<file path="src/rtl/imem_arbiter.sv">
// imem_arbiter
//   Shares one 256x24 synchronous instruction memory between N_CORES fetch
//   requesters and an external program loader. A mode FSM decides who owns
//   the memory: nobody (IDLE, cores held), the loader (LOAD), or the cores
//   through a round-robin arbiter (RUN). Read data comes back one cycle after
//   a transfer and is broadcast; core_rvalid marks the owner.
//
//   Optional build macro: IMEM_ARB_PERF_EN adds grant_count / stall_count.
//
// Ports
//   clk, reset           clock, asynchronous active-high reset
//   core_req/core_addr   per-core fetch request and address (core i at [i*ADDR_W +: ADDR_W])
//   core_gnt             one-hot grant, combinational, RUN only
//   core_rvalid          one-hot, registered, the cycle after a transfer
//   core_rdata           broadcast read data (mem_data_out passthrough)
//   cores_hold           high in IDLE/LOAD
//   load_start/load_done loader session control pulses
//   load_wr/addr/data    loader write port (effective in LOAD only)
//   load_count           words written since last load_start, saturating
//   mem_*                memory address / write enable / write data / read data
//   grant_count          (IMEM_ARB_PERF_EN) RUN transfers, saturating
//   stall_count          (IMEM_ARB_PERF_EN) RUN cycles with a waiting requester
//
// state | meaning
// ------+---------------------------------------------
// IDLE  | after reset; cores held, memory untouched
// LOAD  | loader owns memory; cores held, no grants
// RUN   | cores fetch under round-robin arbitration

module imem_arbiter #(
    parameter int N_CORES = 4,
    parameter int ADDR_W  = 8,
    parameter int DATA_W  = 24
) (
    input  logic                        clk,
    input  logic                        reset,
    input  logic [N_CORES-1:0]          core_req,
    input  logic [N_CORES*ADDR_W-1:0]   core_addr,
    output logic [N_CORES-1:0]          core_gnt,
    output logic [N_CORES-1:0]          core_rvalid,
    output logic [DATA_W-1:0]           core_rdata,
    output logic                        cores_hold,
    input  logic                        load_start,
    input  logic                        load_wr,
    input  logic [ADDR_W-1:0]           load_addr,
    input  logic [DATA_W-1:0]           load_data,
    input  logic                        load_done,
    output logic [ADDR_W:0]             load_count,
    output logic [ADDR_W-1:0]           mem_address,
    output logic                        mem_write_enable,
    output logic [DATA_W-1:0]           mem_data_in,
    input  logic [DATA_W-1:0]           mem_data_out
`ifdef IMEM_ARB_PERF_EN
    ,
    output logic [15:0]                 grant_count,
    output logic [15:0]                 stall_count
`endif
);

    localparam int PTR_W = (N_CORES > 1) ? $clog2(N_CORES) : 1;
    localparam logic [ADDR_W:0]  COUNT_MAX = {1'b1, {ADDR_W{1'b0}}};
    localparam logic [N_CORES-1:0] ONE = {{(N_CORES-1){1'b0}}, 1'b1};

    typedef enum logic [1:0] {
        ST_IDLE = 2'd0,
        ST_LOAD = 2'd1,
        ST_RUN  = 2'd2
    } state_t;

    state_t             state;
    logic [PTR_W-1:0]   rr_ptr;
    logic [PTR_W-1:0]   winner;
    logic [PTR_W-1:0]   next_ptr;
    logic               found;
    logic               transfer;
    logic [N_CORES-1:0] winner_oh;
    logic [ADDR_W-1:0]  addr_arr [N_CORES];

    // (base + offs) mod N_CORES, offs < N_CORES
    function automatic logic [PTR_W-1:0] wrap_idx(input logic [PTR_W-1:0] base, input int offs);
        int sum;
        sum = int'(base) + offs;
        if (sum >= N_CORES) sum = sum - N_CORES;
        return PTR_W'(sum);
    endfunction

    always_comb begin
        for (int i = 0; i < N_CORES; i++) begin
            addr_arr[i] = core_addr[i*ADDR_W +: ADDR_W];
        end
    end

    // Search upward from rr_ptr; with no request winner stays at rr_ptr so the
    // idle address output is core_addr[rr_ptr].
    always_comb begin
        found  = 1'b0;
        winner = rr_ptr;
        for (int k = 0; k < N_CORES; k++) begin
            if (!found && core_req[wrap_idx(rr_ptr, k)]) begin
                found  = 1'b1;
                winner = wrap_idx(rr_ptr, k);
            end
        end
    end

    assign transfer  = (state == ST_RUN) && !reset && found;
    assign winner_oh = ONE << winner;
    assign next_ptr  = (winner == PTR_W'(N_CORES - 1)) ? '0 : winner + 1'b1;
    assign core_rdata = mem_data_out;

    always_comb begin
        core_gnt         = '0;
        mem_address      = load_addr;
        mem_data_in      = load_data;
        mem_write_enable = 1'b0;
        if (state == ST_RUN) begin
            mem_address = addr_arr[winner];
            if (transfer) core_gnt = winner_oh;
        end else if (state == ST_LOAD && !reset) begin
            mem_write_enable = load_wr;
        end
    end

    // A transfer on the edge that leaves RUN still completes: rr_ptr and
    // core_rvalid update regardless of the state change.
    always_ff @(posedge clk or posedge reset) begin
        if (reset) begin
            state       <= ST_IDLE;
            rr_ptr      <= '0;
            load_count  <= '0;
            core_rvalid <= '0;
            cores_hold  <= 1'b1;
        end else begin
            core_rvalid <= transfer ? winner_oh : '0;
            if (transfer) rr_ptr <= next_ptr;

            case (state)
                ST_IDLE: begin
                    if (load_start) begin
                        state      <= ST_LOAD;
                        load_count <= '0;
                    end
                end
                ST_LOAD: begin
                    // load_start outranks load_done and any same-cycle write
                    if (load_start) begin
                        load_count <= '0;
                    end else begin
                        if (load_wr && load_count != COUNT_MAX) begin
                            load_count <= load_count + 1'b1;
                        end
                        if (load_done) begin
                            state      <= ST_RUN;
                            cores_hold <= 1'b0;
                        end
                    end
                end
                ST_RUN: begin
                    if (load_start) begin
                        state      <= ST_LOAD;
                        load_count <= '0;
                        cores_hold <= 1'b1;
                    end
                end
                default: begin
                    state      <= ST_IDLE;
                    cores_hold <= 1'b1;
                end
            endcase
        end
    end

`ifdef IMEM_ARB_PERF_EN
    logic stall;

    assign stall = (state == ST_RUN) && !reset && (|(core_req & ~core_gnt));

    always_ff @(posedge clk or posedge reset) begin
        if (reset) begin
            grant_count <= '0;
            stall_count <= '0;
        end else if (load_start) begin
            grant_count <= '0;
            stall_count <= '0;
        end else begin
            if (transfer && grant_count != 16'hFFFF) grant_count <= grant_count + 1'b1;
            if (stall && stall_count != 16'hFFFF) stall_count <= stall_count + 1'b1;
        end
    end
`endif

endmodule

</file>
<file path="config.mk">
export PLATFORM = asap7
export DESIGN_NAME = imem_arbiter
export DESIGN_NICKNAME = d
export VERILOG_FILES = /design/src/rtl/imem_arbiter.sv
export SDC_FILE = /design/constraint.sdc
export NUM_CORES = 1
export LEC_CHECK = 0
export BUFFER_PORTS_ARGS = -buffer_cell BUFx2_ASAP7_75t_R
export CAP_MARGIN = 20
export CORE_MARGIN = 2
export CORE_UTILIZATION = 44
export CORNER = BC
export CTS_CLUSTER_DIAMETER = 50
export DETAILED_ROUTE_END_ITERATION = 10
export GPL_ROUTABILITY_DRIVEN = 0
export PLACE_DENSITY = 0.95
export SETUP_SLACK_MARGIN = 2.0
export SYNTH_ARGS = -nofsm -noshare
export SYNTH_HDL_FRONTEND = slang
export SYNTH_SLANG_ARGS = --single-unit
</file>
<file path="constraint.sdc">
# times in ps, capacitances in fF
create_clock -name clk -period 347 [get_ports clk]
set_input_delay 0 -clock clk [delete_from_list [all_inputs] [get_ports clk]]
set_output_delay 0 -clock clk [all_outputs]
set_load 1 [all_outputs]
</file>
==> flow_metrics.tcl, run 1 <==
set metrics [dict create \
    status "finished, final reports clean" \
    final.setup.tns_ps 0 \
    ys_ff_latch 18 \
    clk_latency_ps 34 \
    netlist_area_um2 25.3 \
    clock_skew_ps 2.73 \
    min-delay-path-class "input pin to primary output" \
    core_area_um2 54.7 \
    worst-setup-path-type "flip-flop to primary output" \
    drtIter0Drc 62 \
    finalHoldViolCount 0 \
    p_leak_nw 15.7 \
    vias 2206 \
    max_freq_mhz 3540 \
    syn_inst 229 \
    worstPathArrival_ps 283 \
    root_buffer "BUFx2" \
    peakVddDrop_mv 2.13 \
    num_rows 27 \
    multi_input_area_um2 13.2 \
    nFillCells 314 \
    end_kind "primary output" \
    wl_m3_um 262 \
    m4_wirelength_um 95 \
    dp_hpwl_um 548 \
    min_period_ps 283 \
    clk_pin_slew_ps 23 \
    crit_fanout 18 \
    grt_usage 0.0551 \
    drc 0 \
    fin_cells 332 \
    nNetsFinal 376 \
    start_util 0.463 \
    avgSynthCellArea_um2 0.111 \
    dr.pass1.iters 2 \
    regArea_um2 6.82 \
    cts_hold_buf 8 \
    drive_gt1_frac 0.439 \
    area_growth_pct 18.1 \
    finalMaxSlewViolations 0 \
    synthFlopType "DFFASRHQNx1" \
    drt-m2-wl_um 204 \
    cts_sinks 18 \
    post-route-util 0.547 \
    cts_tree "built" \
    die_area_um2 134 \
    die_w_um 11.6 \
    place_area_um2 28.9 \
    worst_pin_slew_ps 90.4 \
    max_cap_viol_count 0 \
    synth-seq-area-share 0.269 \
    async_reset_ff_frac 1.00 \
    drt-total-wl_um 644 \
    setup_viol 0 \
    rsz0062_at_grt "no" \
    power_density_mw_per_mm2 9470 \
    antenna_cells 0 \
    cts_setup_buffers 0 \
    required_ps 347 \
    io_pins 172 \
    wire_per_inst_um 1.94 \
    first_global_vias 2014 \
    cts_buffer_depth 2 \
    cts-buffers-inserted 3 \
    grt_max_degree 21 \
    die_height_um 11.6 \
    yosys_warnings 1 \
    cts-resized-gates 0 \
    h-tree-depth 1 \
    synth_cell_type_count 32 \
    viasPerCell 6.64 \
    slew_headroom 0.718 \
    dp_cells 320 \
    fin_crit_sh 0.815 \
    portBuffers 75 \
    grt_overflow 0 \
    grt_pass1_wl_um 981 \
    fin_area_um2 29.9 \
    ant_nets 0 \
    cp-start-kind "flip-flop" \
]
-- critical path, stage by stage, from the launching register on --
cell,delay [ps]
DFFASRHQNx1,64
INVx2,10
AO22x1,24
AOI22x1,43
NAND2x1,43
AO21x1,24
OA211x2,22
BUFx2,15
-- worst paths after layout --
| check | startpoint | end | slack, ps | cells after the start |
|---|---|---|---|---|
| max | rr_ptr[1] | mem_address[1] | 64 | 7 |
| min reg2reg | load_count[6] | load_count[7] | 52 | 2 |
| max reg2reg | rr_ptr[1] | rr_ptr[1] | 112 | 6 |
| min | mem_data_out[6] | core_rdata[6] | 0.02 | 0 |
| min in group asynchronous | reset | core_rvalid[3] | 6 | 5 |
| max in group asynchronous | reset | cores_hold | 310 | 5 |
-- layout make-up --
cell class	count	share of cell area
Tie cell	18	0.0263
Tap cell	54	0.0526
Multi-Input combinational cell	131	0.440
Timing Repair Buffer	84	0.205
Sequential cell	18	0.228
Clock buffer	4	0.0132
Inverter	23	0.0346
-- cells in the mapped netlist (all sizes together), types with 5 or more instances --
cell type,number,share of area
OR4,5,0.021
AO22,5,0.026
OA211,9,0.041
AND2,12,0.044
BUF,56,0.17
OAI21,5,0.023
AO21,34,0.12
NAND2,8,0.028
INV,23,0.041
OR3,11,0.039
AND3,17,0.059
NOR2,5,0.020
XNOR2,5,0.034
DFFASRHQN,18,0.27
-- stage by stage --
step / total power, W / worst slack (ps) / hold WS, ps
finish: 0.000283 / 64.3 / 0.0207
global route: 0.000294 / 53.5 / 0.0241
CTS: 0.000284 / 66.5 / 0.0207
detailed placement: 0.000232 / 107 / 0.0207
global placement: 0.000230 / 111 / 0.0207
floorplan: 0.000228 / 148 / -4.70
-- flip-flops by register name, indices dropped and copies added, names as in the netlist --
name	count
load_count	9
core_rvalid	4
rr_ptr	2
state	2
cores_hold	1
-- cells in the final DEF (no fill, tap or decap), types with 5 or more instances in the layout --
cell,netlist,layout
BUFx2,51,86
AO21x1,34,34
INVx1,21,21
DFFASRHQNx1,18,18
TIEHIx1,1,18
AND3x1,17,17
AND2x2,11,11
OR3x1,10,10
OA211x2,9,9
NAND2x1,8,8
OAI21x1,5,5
-- kinds of logic (layout without fill, tap and decap cells) --
logic type / after synthesis / in the layout / share of synthesized area
other: 1 / 18 / 0.00173
AO/OA/AOI/OAI: 61 / 61 / 0.250
AND/OR/NAND/NOR: 65 / 65 / 0.235
XOR/XNOR: 5 / 5 / 0.0339
buffers and inverters: 79 / 111 / 0.209
flip-flops: 18 / 18 / 0.269
-- metal layers --
| metal | vias to the layer above | share of wire | track usage |
|---|---|---|---|
| M1 | 805 | - | - |
| M2 | 1097 | 0.32 | 0.0986 |
| M3 | 176 | 0.41 | 0.0989 |
| M4 | 108 | 0.15 | 0.0398 |
| M5 | 20 | 0.12 | 0.0321 |
| M6 | 0 | 0.0078 | 0.00729 |
| M7 | - | 0 | 0 |
-- power breakdown --
group	switching [W]	internal, W
clock	0.0000255	0.0000247
combinational	0.0000761	0.0000781
sequential	0.0000168	0.0000621
(Power assumes the default switching activity.)
==> inputs of run 2 (changes only) <==
Settings changed: CORE_UTILIZATION 44 to 41, PLACE_DENSITY 0.95 to 0.9.
Clock period 347 ps to 292 ps, I/O delays scaled along.
==> run 2 against run 1 <==
Global-route usage grew 0.14 points; final cell count increased by 1.5%; clock power is 16% higher; sequential share of layout area shrank 0.24 points; via count is 0.14% higher; clock skew up 0.33 ps; sequential power grew 15%; routed wire length up 3.7%; cell area grew 1.1%; non-clock buffer count increased by 3; largest cell class unchanged; largest power group unchanged.
==> flow_metrics.tcl, run 2 (same netlist as run 1, synthesis figures left out) <==
set metrics [dict create \
    drt-total-wl_um 668 \
    setup_viol 0 \
    nNetsFinal 379 \
    clock_skew_ps 3.06 \
    worstPathArrival_ps 253 \
    max_freq_mhz 3940 \
    final.setup.tns_ps 0 \
    vias 2209 \
    crit_fanout 9 \
    setup_slack_ps 38.5 \
    die_w_um 11.9 \
    cp-start-kind "flip-flop" \
    io_pins 172 \
    rsz0062_at_grt "no" \
    viasPerCell 6.55 \
    required_ps 292 \
    min-delay-path-class "input pin to primary output" \
    combPwrFrac 0.563 \
    peakVddDrop_mv 2.53 \
    ant_nets 0 \
    cts_sinks 18 \
    cts-buffers-inserted 3 \
    worst-setup-path-type "flip-flop to primary output" \
    grt_usage 0.0565 \
    dp_hpwl_um 580 \
    multi_input_area_um2 13.2 \
    biggestRegsByFlops "load_count: 9 flops, core_rvalid: 4 flops" \
    fin_crit_sh 0.868 \
    grt_max_degree 21 \
    power.share.switching 0.416 \
    finalMaxSlewViolations 0 \
    wire_per_inst_um 1.98 \
    top_register "load_count" \
    antenna_cells 0 \
    core_area_um2 58.8 \
    pre_cts_ws_ps 81.8 \
    status "finished, final reports clean" \
    first_global_vias 2102 \
    die_height_um 11.9 \
    power.net_switching_w 0.000142 \
    regArea_um2 6.82 \
    fin_cells 337 \
    root_buffer "BUFx2" \
    drive_gt1_frac 0.445 \
    post-route-util 0.514 \
    final_cell_mix "BUFx2, AO21x1, INVx1" \
    num_rows 28 \
    p_clk_frac 0.170 \
    max_cap_viol_count 0 \
    seq_power_share 0.267 \
    end_kind "primary output" \
    p_leak_nw 16.0 \
    finalHoldViolCount 0 \
    grt_pass1_wl_um 1030 \
    area_growth_pct 19.3 \
    drtIter0Drc 53 \
    h-tree-depth 1 \
    power_density_mw_per_mm2 11300 \
    nFillCells 330 \
    clk_pin_slew_ps 24 \
    dr.pass1.iters 2 \
    largest_reg_flops 9 \
    drc 0 \
    grt_overflow 0 \
    final_common_cell "BUFx2" \
    worst_pin_slew_ps 65.7 \
    clk_latency_ps 33 \
    internal-power_w 0.000199 \
    die_area_um2 141 \
    slew_headroom 0.795 \
    min_period_ps 253 \
    cts_tree "built" \
    dp_cells 325 \
    start_util 0.431 \
    portBuffers 75 \
    cts_buffer_depth 2 \
]
[run 2: power by group through the flow]
stage / Clock [W] / Sequential [W] / Combinational (W)
after floorplan: 0 / 0.0000820 / 0.000189
after global placement: 0 / 0.0000923 / 0.000187
after detailed placement: 0 / 0.0000930 / 0.000188
after CTS: 0.0000591 / 0.0000909 / 0.000191
after global routing: 0.0000622 / 0.0000922 / 0.000201
final: 0.0000582 / 0.0000911 / 0.000192
[run 2: path summary, 6_finish.rpt]
path                                  startpoint              to  slack (ps)  depth (start not counted)
worst max register to register          state[1]  core_rvalid[3]          73                          5
worst max-delay path                    state[1]     core_gnt[3]          39                          6
max in group asynchronous                  reset      cores_hold         257                          5
worst min register to register     load_count[4]   load_count[5]          52                          2
worst min-delay path            mem_data_out[12]  core_rdata[12]        0.02                          0
min in group asynchronous                  reset       rr_ptr[1]           6                          5
[run 2: area by class of cell]
class	count	share of cell area
timing repair buffer	87	0.212
inverter	23	0.0342
tie	18	0.0260
sequential	18	0.226
multi-input combinational	131	0.435
clock buffer	4	0.0130
tap	56	0.0540
[run 2: through the flow]
stage	hold slack (ps)	instance area [um2]	power, W
2_1_floorplan	-4.70	26.1	0.000271
4_1_cts	0.0207	30.2	0.000341
5_1_grt	0.0241	30.2	0.000355
3_5_place_dp	0.0207	29.3	0.000281
6_report	0.0204	30.2	0.000341
3_3_place_gp	0.0207	29.3	0.000279
[run 2: layer usage]
metal	part of all wire	vias up	wire length (um)	track usage
M5	0.12	24	77	0.0282
M7	0	-	0	0
M6	0.0090	0	6	0.00670
M1	-	814	-	-
M3	0.41	162	277	0.104
M4	0.14	120	92	0.0373
M2	0.32	1089	214	0.106
[run 2: worst max-delay path, cell delays in order (launching register included)]
cell         delay, ps
DFFASRHQNx1         65
INVx1               34
AND2x2              25
AND3x1              33
AND3x1              29
AND2x2              18
BUFx2               14
[run 2: what timing repair did]
| item | CTS | global route |
|---|---|---|
| endpoints found under the setup margin | 0 | 0 |
| endpoints found under the hold margin | 22 | 0 |
| resized for setup | 0 | 0 |
| setup buffers | 0 | 0 |
| hold buffers | 8 | 0 |
==> inputs of run 3 (changes only) <==
Settings changed: CELL_PAD_IN_SITES_DETAIL_PLACEMENT set to 0, CELL_PAD_IN_SITES_GLOBAL_PLACEMENT set to 1, CORE_MARGIN 2 to 1.2, CORE_UTILIZATION 41 to 27, PLACE_DENSITY 0.9 to 0.88.
==> run 3 against run 2 <==
Cell area is 1.4% higher; total power is 0.19% lower; sequential share of layout area is 0.30 points lower; routed wire length is 9.9% lower; register-to-register slack worse by 4 ps; via count is 3.6% lower; final cell count is 4.2% higher; clock power is 1% higher; hold slack hardly changed; core utilization is 18 points lower.
==> flow_metrics.tcl, run 3 (same netlist as run 1, synthesis figures left out) <==
set metrics [dict create \
    status "finished, final reports clean" \
    critPathMaxStageDelay_ps 63 \
    num_rows 35 \
    setup_viol 0 \
    wl_m3_um 259 \
    nFillCells 470 \
    crit_buf_inv 2 \
    end_kind "primary output" \
    first_global_vias 2017 \
    cts_hold_buf 8 \
    vias 2130 \
    finalHoldViolCount 0 \
    top_register "load_count" \
    worst-setup-path-type "flip-flop to primary output" \
    cts_sinks 18 \
    max_cap_viol_count 0 \
    drc 0 \
    dp_hpwl_um 499 \
    rsz0062_at_grt "no" \
    cts_setup_buffers 0 \
    cts_buffer_depth 2 \
    area_growth_pct 20.9 \
    drt-m2-wl_um 214 \
    worst_pin_slew_ps 66.5 \
    ant_nets 0 \
    nNetsFinal 379 \
    cts_tree "built" \
    fin_cells 351 \
    portBuffers 75 \
    min_period_ps 264 \
    die_area_um2 146 \
    clock_skew_ps 2.26 \
    setup_slack_ps 28.5 \
    drive_gt1_frac 0.445 \
    min-delay-path-class "input pin to primary output" \
    drt-total-wl_um 602 \
    p_leak_nw 16.0 \
    final_cell_mix "BUFx2, AO21x1, INVx1" \
    power_density_mw_per_mm2 11100 \
    root_buffer "BUFx2" \
    crit_path_top_delay_cell "DFFASRHQNx1" \
    pre_cts_ws_ps 67.2 \
    final.setup.tns_ps 0 \
    final_common_cell "BUFx2" \
    fin_crit_sh 0.902 \
    worstPathArrival_ps 264 \
    start_util 0.279 \
    wire_per_inst_um 1.72 \
    crit_family "compound AO/OA/AOI/OAI gates" \
    slew_headroom 0.792 \
    finalMaxSlewViolations 0 \
    grt_usage 0.0485 \
    crit_top_cell "NAND2x1" \
    dp_cells 339 \
    viasPerCell 6.07 \
    drtIter0Drc 40 \
    biggestRegsByFlops "load_count: 9 flops, core_rvalid: 4 flops" \
    cts-buffers-inserted 3 \
    required_ps 292 \
    die_height_um 12.1 \
    grt_pass1_wl_um 951 \
    antenna_cells 0 \
    io_pins 172 \
    worstPathCellList "NAND2x1, AO22x2, AOI22x1, BUFx3, NAND2x1, AO21x1, OA211x2, BUFx2" \
    die_w_um 12.1 \
    crit_fanout 17 \
    peakVddDrop_mv 2.47 \
    cp-start-kind "flip-flop" \
    h-tree-depth 1 \
    core_area_um2 90.8 \
    grt_max_degree 21 \
    dr.pass1.iters 3 \
    clk_latency_ps 33 \
    max_freq_mhz 3790 \
    cts-resized-gates 0 \
    m4_wirelength_um 89 \
    largest_reg_flops 9 \
    grt_overflow 0 \
    clk_pin_slew_ps 23 \
]
==> run 3: routing by layer <==
metal | part of all wire | GRT usage | vias to the layer above
M1 | - | - | 811
M2 | 0.36 | 0.0995 | 1059
M3 | 0.43 | 0.0888 | 151
M4 | 0.15 | 0.0352 | 85
M5 | 0.060 | 0.0130 | 24
M6 | 0.0050 | 0.00424 | 0
M7 | 0 | 0 | -
==> run 3: final cells by class <==
cell class	instances	area (um2)	share of cell area
multi-input combinational	131	13.2	0.430
sequential	18	6.82	0.223
timing repair buffer	87	6.40	0.209
tap	70	2.04	0.0666
inverter	23	1.04	0.0338
tie	18	0.787	0.0257
clock buffer	4	0.394	0.0128
==> run 3: metrics by stage <==
stage               hold slack, ps  total power, W  area (um2)  utilization
floorplan                    -4.70        0.000271        26.1            -
global placement            0.0207        0.000280        29.7        0.327
detailed placement          0.0207        0.000281        29.7        0.327
CTS                         0.0207        0.000342        30.6        0.337
global route                0.0232        0.000356        30.6        0.337
finish                      0.0203        0.000341        30.6        0.337
==> run 3: report_power, final <==
group	internal (W)	total, W	switching [W]
Sequential	0.0000738	0.0000910	0.0000173
Combinational	0.0000963	0.000191	0.0000945
Clock	0.0000293	0.0000588	0.0000295
==> run 3: final timing paths <==
kind                                 startpoint        endpoint  slack, ps  depth (start not counted)
max in group asynchronous                 reset      cores_hold        254                          5
worst min-delay path            mem_data_out[2]   core_rdata[2]       0.02                          0
worst min register to register    load_count[7]   load_count[7]         53                          2
worst max register to register         state[1]  core_rvalid[1]         70                          5
min in group asynchronous                 reset  core_rvalid[1]          7                          5
worst max-delay path                  rr_ptr[1]  mem_address[5]         28                          8
